[config.mk]
export PLATFORM = asap7
export DESIGN_NAME = pipe_stage_reg
export DESIGN_NICKNAME = d
export VERILOG_FILES = /design/src/rtl/pipe_stage_reg.sv
export SDC_FILE = /design/constraint.sdc
export NUM_CORES = 1
export LEC_CHECK = 0
export BUFFER_PORTS_ARGS = -buffer_cell BUFx4_ASAP7_75t_R
export CAP_MARGIN = 20
export CORE_ASPECT_RATIO = 1.75
export CORE_UTILIZATION = 51
export CORNER = WC
export DETAILED_ROUTE_END_ITERATION = 16
export HOLD_SLACK_MARGIN = 8.0
export PLACE_DENSITY_LB_ADDON = 0.2
export SYNTH_ARGS = -nofsm -noshare
export SYNTH_HDL_FRONTEND = slang
export SYNTH_SLANG_ARGS = --single-unit
[constraint.sdc]
# times in ps, capacitances in fF
create_clock -name clk -period 460 [get_ports clk]
set_input_delay 23 -clock clk [delete_from_list [all_inputs] [get_ports clk]]
set_output_delay 23 -clock clk [all_outputs]
set_load 0.5 [all_outputs]
[src/rtl/pipe_stage_reg.sv]
// pipe_stage_reg: pipeline boundary register for pc / instruction / immediate.
// The stage uses a valid/ready handshake on both sides.
// Control priority on each edge is flush, then stall, then normal flow.
// kill_cnt counts the valid entries that a flush destroys and saturates at
// its maximum value.
// Optional feature: define PIPE_STAGE_SKID_EN to add a second (skid) entry.
// With the skid entry, in_ready comes from a flop and has no combinational
// path from out_ready.
module pipe_stage_reg #(
  parameter int PC_W       = 32,
  parameter int INSTR_W    = 32,
  parameter int IMM_W      = 32,
  parameter int CNT_W      = 8,
  parameter bit FLUSH_ZERO = 1'b1
) (
  input  logic               clk,
  input  logic               rst_n,
  input  logic               flush,
  input  logic               stall,
  input  logic               in_valid,
  output logic               in_ready,
  input  logic [PC_W-1:0]    in_pc,
  input  logic [INSTR_W-1:0] in_instr,
  input  logic [IMM_W-1:0]   in_imm,
  output logic               out_valid,
  input  logic               out_ready,
  output logic [PC_W-1:0]    out_pc,
  output logic [INSTR_W-1:0] out_instr,
  output logic [IMM_W-1:0]   out_imm,
  output logic [CNT_W-1:0]   kill_cnt
);

  typedef struct packed {
    logic [PC_W-1:0]    pc;
    logic [INSTR_W-1:0] instr;
    logic [IMM_W-1:0]   imm;
  } entry_t;

  entry_t             in_ent;
  entry_t             main_q, main_d;
  logic               main_valid_q, main_valid_d;
  logic [CNT_W-1:0]   kill_cnt_q, kill_cnt_d;
  logic [1:0]         held;
  logic [CNT_W:0]     kill_sum;
  logic               in_fire, out_fire;

  assign in_ent    = '{pc: in_pc, instr: in_instr, imm: in_imm};
  assign out_valid = main_valid_q & ~stall & ~flush;
  assign out_fire  = out_valid & out_ready;
  assign in_fire   = in_valid & in_ready;
  assign out_pc    = main_q.pc;
  assign out_instr = main_q.instr;
  assign out_imm   = main_q.imm;
  assign kill_cnt  = kill_cnt_q;

`ifdef PIPE_STAGE_SKID_EN
  entry_t skid_q, skid_d;
  logic   skid_valid_q, skid_valid_d;

  // in_ready depends only on the skid flop and the control inputs.
  // When main is full and blocked, the skid entry absorbs one in-flight beat.
  assign in_ready = ~skid_valid_q & ~stall & ~flush;
  assign held     = {1'b0, main_valid_q} + {1'b0, skid_valid_q};
`else
  // Single entry: accept when empty or when the held entry drains this cycle.
  assign in_ready = ~stall & ~flush & (~main_valid_q | out_ready);
  assign held     = {1'b0, main_valid_q};
`endif

  // Saturating sum of the current kill count and the entries a flush destroys.
  assign kill_sum = {1'b0, kill_cnt_q} + (CNT_W+1)'(held);

  // Next-state selection: flush beats stall, and stall beats normal flow.
  always_comb begin
    main_d       = main_q;
    main_valid_d = main_valid_q;
    kill_cnt_d   = kill_cnt_q;
`ifdef PIPE_STAGE_SKID_EN
    skid_d       = skid_q;
    skid_valid_d = skid_valid_q;
`endif
    if (flush) begin
      main_valid_d = 1'b0;
      kill_cnt_d   = kill_sum[CNT_W] ? {CNT_W{1'b1}} : kill_sum[CNT_W-1:0];
      if (FLUSH_ZERO) main_d = '0;
`ifdef PIPE_STAGE_SKID_EN
      skid_valid_d = 1'b0;
      if (FLUSH_ZERO) skid_d = '0;
`endif
    end else if (!stall) begin
`ifdef PIPE_STAGE_SKID_EN
      if (out_fire) begin
        if (skid_valid_q) begin
          // Refill main from skid. in_ready is low, so no new beat arrives.
          main_d       = skid_q;
          skid_valid_d = 1'b0;
        end else if (in_fire) begin
          main_d = in_ent;
        end else begin
          main_valid_d = 1'b0;
        end
      end else if (in_fire) begin
        if (main_valid_q) begin
          skid_d       = in_ent;
          skid_valid_d = 1'b1;
        end else begin
          main_d       = in_ent;
          main_valid_d = 1'b1;
        end
      end
`else
      if (in_fire) begin
        main_d       = in_ent;
        main_valid_d = 1'b1;
      end else if (out_fire) begin
        main_valid_d = 1'b0;
      end
`endif
    end
  end

  // State registers with asynchronous clear.
  always_ff @(posedge clk or negedge rst_n) begin
    if (!rst_n) begin
      main_q       <= '0;
      main_valid_q <= 1'b0;
      kill_cnt_q   <= '0;
    end else begin
      main_q       <= main_d;
      main_valid_q <= main_valid_d;
      kill_cnt_q   <= kill_cnt_d;
    end
  end

`ifdef PIPE_STAGE_SKID_EN
  // Skid entry registers.
  always_ff @(posedge clk or negedge rst_n) begin
    if (!rst_n) begin
      skid_q       <= '0;
      skid_valid_q <= 1'b0;
    end else begin
      skid_q       <= skid_d;
      skid_valid_q <= skid_valid_d;
    end
  end
`endif

endmodule
==> results of run 1 <==
==> worst max-delay path by stage <==
stage	start	slack (ps)	endpoint
finish	main_valid_q$_DFFE_PN0P_	47	out_instr[24]$_DFFE_PN0P_
global route	main_valid_q$_DFFE_PN0P_	38	out_instr[22]$_DFFE_PN0P_
CTS	main_valid_q$_DFFE_PN0P_	57	out_instr[21]$_DFFE_PN0P_
detailed placement	main_valid_q$_DFFE_PN0P_	67	out_instr[16]$_DFFE_PN0P_
global placement	main_valid_q$_DFFE_PN0P_	72	out_instr[23]$_DFFE_PN0P_
floorplan	main_valid_q$_DFFE_PN0P_	82	out_pc[13]$_DFFE_PN0P_
==> power breakdown <==
part           switching [W]  internal, W  leakage (nW)
Clock              0.0000740    0.0000483          32.2
Combinational      0.0000616     0.000104          1170
Sequential         0.0000217     0.000179           221
==> stage by stage <==
stage / instances / util / hold WS, ps
floorplan: 580 / - / -5.25
global placement: 883 / 0.706 / 64.8
detailed placement: 883 / 0.706 / 66.2
CTS: 1081 / 0.817 / -35.2
global route: 1099 / 0.826 / 7.89
finish: 1099 / 0.826 / 7.87
==> synthesized netlist by cell type <==
cell type	instances
AO21x1	4
NOR2x1	6
BUFx12f	10
XNOR2x2	1
BUFx2	13
NAND2x1	2
BUFx6f	1
TIEHIx1	1
OR5x1	1
AND2x2	1
OR2x2	4
OA21x2	100
OA211x2	1
OR3x1	2
BUFx4f	1
BUFx3	9
DFFASRHQNx1	105
OR4x1	6
INVx2	1
INVx1	108
AOI21x1	1
OAI21x1	97
NOR3x1	1
==> metal layers <==
layer,track usage,vias up,share of wire
M1,-,2408,-
M2,0.231,3403,0.29
M3,0.262,482,0.54
M4,0.0326,127,0.099
M5,0.0455,0,0.063
M6,0,0,0
M7,0,-,0
==> flip-flops by register name (all words and copies together) (netlist names) <==
name	count
out_pc	32
kill_cnt	8
main_valid_q	1
out_imm	32
out_instr	32
==> area by class of cell <==
type	count	area (um2)	area share
Clock buffer	11	1.33	0.0114
Multi-Input combinational cell	227	24.5	0.210
Sequential cell	105	39.8	0.341
Tap cell	116	3.38	0.0290
Tie cell	105	4.59	0.0394
Clock inverter	5	0.948	0.00813
Inverter	109	4.78	0.0410
Timing Repair Buffer	421	37.3	0.320
==> worst register-to-register path, delay by kind of cell (launching register included) <==
family                 cells  stage delay, ps
DFF                        1              99
buffers and inverters      2             126
AOI/OAI and AO/OA          2              69
and+or+nand+nor            2              94
==> logic make-up (layout without fill, tap and decap cells) <==
kind of cell | count (synthesis) | after routing
flops | 105 | 105
xor+xnor | 1 | 1
other cells | 1 | 105
simple gates | 23 | 23
compound gates | 203 | 203
buf+inv | 143 | 546
==> results.py, run 1 <==
metrics = {
    "drt": {
        "dr_total_vias": 6420,
        "drtPass1Iterations": 3,
        "antenna_left": 0,
        "drt-initial-drc-count": 114,
        "drt-total-wl_um": 1930,
        "route.m4.wl_um": 191,
        "wl_m3_um": 1050,
        "drc": 0,
        "wl_per_cell_um": 1.76,
        "routed_via_density": 5.84,
        "wl_m2_um": 567,
    },
    "cells_and_area": {
        "drive_gt1_frac": 0.554,
        "diodes": 0,
        "most-common-layout-cells": "215 x BUFx4, 202 x BUFx2, 108 x INVx1",
        "num-nets-final": 1080,
        "fill_cells": 576,
        "final_common_cell": "BUFx4",
        "design_area_um2": 117,
        "syn2layout_area_growth_pct": 58.2,
    },
    "sta": {
        "slew_headroom": 0.343,
        "setup_ws_ps": 47.5,
        "fmaxAchievable_ghz": 2.42,
        "hold_viol_final": 0,
        "final_max_slew_viol_count": 0,
        "setup-tns-final_ps": 0,
        "finClkSkew_ps": 7.48,
        "min_period_ps": 413,
        "setup_violations": 0,
        "rsz0062_at_grt": "no",
        "finalCritPeriodShare": 0.897,
        "worstMarginPinSlew_ps": 210,
    },
    "cts": {
        "clk_path_buf_depth": 2,
        "insertion_delay_ps": 96,
        "cts_buffers": 9,
        "cts_tree": "done",
        "clk_pin_slew_ps": 49,
        "cts_setup_buffers": 0,
        "hold_buffers": 182,
        "root_buffer": "BUFx4",
        "htreeDepth": 3,
        "cts_sinks": 105,
    },
    "synth": {
        "synth_top_area_cell": "DFFASRHQNx1",
        "syn_area_um2": 73.7,
        "yosysWarnings": 1,
        "synthXorXnorAreaFrac": 0.00218,
        "synth_top_cell_area_share": 0.540,
        "synth.area.top_cells": "DFFASRHQNx1 54%, OAI21x1 15%, OA21x2 14%",
        "ys_types": 23,
        "ys_seq_area_frac": 0.540,
        "synth_compound_area_frac": 0.300,
        "synth_comb_area_leader": "compound AO/OA/AOI/OAI gates",
        "synthAdderAreaFrac": 0,
        "syn_inst": 476,
        "synth-simple-area-share": 0.0299,
        "syn_area_per_cell_um2": 0.155,
        "synth-seq-cells": 105,
    },
    "critical_path": {
        "path_class": "reg2reg",
        "cpPeakStageDelay_ps": 99,
        "critPathCaptureType": "register",
        "slowest_stage": "DFFASRHQNx1",
        "timing.rr.start": "main_valid_q$_DFFE_PN0P_",
        "reg2reg_to": "out_instr[24]$_DFFE_PN0P_",
        "path_delay_family": "buffers and inverters",
        "startpoint_type": "register",
        "critPathBufInv": 2,
        "rrSetupSlack_ps": 47,
        "arrival_ps": 485,
        "crit_cells": 6,
        "cp.required_ps": 532,
        "crit_chain": "NOR2x1 -> OR4x1 -> BUFx6f -> BUFx6f -> OAI21x1 -> OA21x2",
        "crit_path_frequent_cell": "BUFx6f",
        "worstPathMaxFanout": 31,
        "rr_worst_depth": 6,
    },
    "floorplan": {
        "num_rows": 58,
        "dieArea_um2": 199,
        "initial_core_util": 0.522,
        "die_x_um": 11.1,
        "fp.dieH_um": 17.9,
        "pin_count": 208,
        "core-area_um2": 141,
    },
    "global_route": {
        "overflow": 0,
        "grt_pass1_wl_um": 3030,
        "grt_max_degree": 50,
        "grt_pass1_vias": 6338,
        "grt_use_total": 0.117,
    },
    "run": {
        "cap_viol_max_count": 0,
    },
    "hold_path": {
        "hold_path_class": "in2async",
    },
    "place": {
        "pre_cts_ws_ps": 66.9,
        "hpwl_um": 1280,
        "gp_congestion": 0.544,
        "dpl_cell_area_um2": 99.7,
        "port-buffer-count": 207,
    },
    "power": {
        "peakVddDrop_uv": 1780,
        "p_total_w": 0.000490,
        "power_density_nw_per_um2": 4200,
        "p_leak_nw": 1420,
    },
    "run_status": {
        "status": "finished, final reports clean",
    },
}
Power figures use the tool's default switching activity.
==> inputs of run 2 (changes only) <==
Clock period 460 ps to 420 ps, I/O delays scaled along.
==> run 2 against run 1 <==
Compared with the run above: final area shrank 0.40%; die area did not move; clock skew decreased by 2.4 ps; global-route usage up 0.15 points; flip-flop and latch count unchanged; register-to-register slack got worse by 14 ps; maximum frequency grew 6.7%; critical path depth is the same; routed wire length rose by 0.78%; core utilization is 0.33 points lower; count of clock-buffer cells in the layout did not move; setup slack lost 14 ps; largest cell class unchanged; largest power group unchanged.
==> results.py, run 2 (synthesis gave the netlist of run 1 again) <==
metrics = {
    "floorplan": {
        "die_x_um": 11.1,
        "num_rows": 58,
        "core-area_um2": 141,
        "dieArea_um2": 199,
        "pin_count": 208,
        "fp.dieH_um": 17.9,
        "initial_core_util": 0.522,
    },
    "cts": {
        "htreeDepth": 3,
        "insertion_delay_ps": 93,
        "root_buffer": "BUFx4",
        "cts_buffers": 9,
        "clk_path_buf_depth": 2,
        "clk_pin_slew_ps": 48,
        "cts_setup_buffers": 0,
        "cts_sinks": 105,
        "cts_tree": "done",
        "hold_buffers": 182,
    },
    "critical_path": {
        "reg2reg_to": "out_instr[5]$_DFFE_PN0P_",
        "arrival_ps": 456,
        "critPathCaptureType": "register",
        "cp.required_ps": 489,
        "path_class": "reg2reg",
        "rrSetupSlack_ps": 33,
        "timing.rr.start": "main_valid_q$_DFFE_PN0P_",
        "rr_worst_depth": 6,
        "startpoint_type": "register",
        "worstPathMaxFanout": 27,
    },
    "sta": {
        "worstMarginPinSlew_ps": 176,
        "min_period_ps": 387,
        "rsz0062_at_grt": "no",
        "fmaxAchievable_ghz": 2.59,
        "finalCritPeriodShare": 0.920,
        "finClkSkew_ps": 5.05,
        "slew_headroom": 0.450,
        "hold_viol_final": 0,
        "setup_violations": 0,
        "final_max_slew_viol_count": 0,
        "setup-tns-final_ps": 0,
    },
    "drt": {
        "drc": 0,
        "drtPass1Iterations": 4,
        "antenna_left": 0,
        "dr_total_vias": 6396,
        "wl_per_cell_um": 1.77,
        "route.m4.wl_um": 195,
        "routed_via_density": 5.81,
        "wl_m3_um": 1050,
        "drt-initial-drc-count": 199,
        "drt-total-wl_um": 1950,
        "wl_m2_um": 575,
    },
    "global_route": {
        "grt_pass1_vias": 6456,
        "grt_use_total": 0.119,
        "grt_max_degree": 61,
        "overflow": 0,
        "grt_pass1_wl_um": 3070,
    },
    "run": {
        "cap_viol_max_count": 0,
    },
    "cells_and_area": {
        "diodes": 0,
        "num-nets-final": 1083,
        "drive_gt1_frac": 0.555,
        "ff_latch_area_um2": 39.8,
        "most-common-layout-cells": "215 x BUFx4, 205 x BUFx2, 108 x INVx1",
        "fill_cells": 560,
        "fin_util": 0.823,
        "multi_input_area_um2": 24.5,
        "syn2layout_area_growth_pct": 57.6,
        "final_common_cell": "BUFx4",
    },
    "hold_path": {
        "hold_path_class": "in2reg",
        "holdPathEnd": "out_imm[5]$_DFFE_PN0P_",
        "worstHoldPathCells": 4,
        "hp-start": "in_imm[5]",
    },
    "place": {
        "port-buffer-count": 207,
        "hpwl_um": 1270,
        "gp_congestion": 0.537,
    },
    "run_status": {
        "status": "finished, final reports clean",
    },
    "power": {
        "peakVddDrop_uv": 2060,
        "power_density_nw_per_um2": 4480,
        "p_leak_nw": 1420,
    },
}
[run 2: metal layers]
layer | share of wire | up-vias | track usage
M7 | 0 | - | 0
M1 | - | 2413 | -
M5 | 0.063 | 0 | 0.0469
M2 | 0.30 | 3379 | 0.230
M4 | 0.10 | 131 | 0.0334
M6 | 0 | 0 | 0
M3 | 0.54 | 473 | 0.267
[run 2: worst max-delay path: stages, from the launching register on]
cell and delay, ps:
DFFASRHQNx1 98, NOR2x1 25, OR4x1 74, BUFx6f 42, BUFx6f 47, OAI21x1 24
OA21x2 38
[run 2: area by class of cell]
type | count | share of cell area
Clock buffer | 11 | 0.0100
Tie cell | 105 | 0.0395
Multi-Input combinational cell | 227 | 0.211
Sequential cell | 105 | 0.343
Tap cell | 116 | 0.0291
Inverter | 109 | 0.0412
Timing Repair Buffer | 424 | 0.324
Clock inverter | 4 | 0.00301
[run 2: where the power goes]
part	switching [W]	internal (W)	total [W]	leakage, nW
combinational	0.0000679	0.000115	0.000184	1170
clock	0.0000743	0.0000425	0.000117	24.8
sequential	0.0000235	0.000196	0.000220	221
total	0.000166	0.000353	0.000520	1420
[run 2: how the worst max path moves through the flow]
stage / startpoint / endpoint / cells past startpoint
3_3_place_gp: main_valid_q$_DFFE_PN0P_ / kill_cnt[5]$_DFFE_PN0P_ / 5
5_1_grt: main_valid_q$_DFFE_PN0P_ / out_instr[4]$_DFFE_PN0P_ / 6
4_1_cts: main_valid_q$_DFFE_PN0P_ / kill_cnt[5]$_DFFE_PN0P_ / 5
2_1_floorplan: main_valid_q$_DFFE_PN0P_ / out_pc[13]$_DFFE_PN0P_ / 6
6_report: main_valid_q$_DFFE_PN0P_ / out_instr[5]$_DFFE_PN0P_ / 6
3_5_place_dp: main_valid_q$_DFFE_PN0P_ / kill_cnt[5]$_DFFE_PN0P_ / 5
[run 2: through the flow]
step | std cells | power, W | setup slack, ps | instance area (um2) | hold WS (ps)
5_1_grt | 1101 | 0.000537 | 24.6 | 116 | 8.64
3_3_place_gp | 885 | 0.000378 | 42.4 | 99.9 | 63.8
2_1_floorplan | 580 | 0.000304 | 41.6 | 78.3 | -7.25
6_report | 1101 | 0.000520 | 33.5 | 116 | 14.1
3_5_place_dp | 885 | 0.000381 | 40.6 | 99.9 | 63.4
4_1_cts | 1082 | 0.000516 | 37.2 | 115 | -34.6
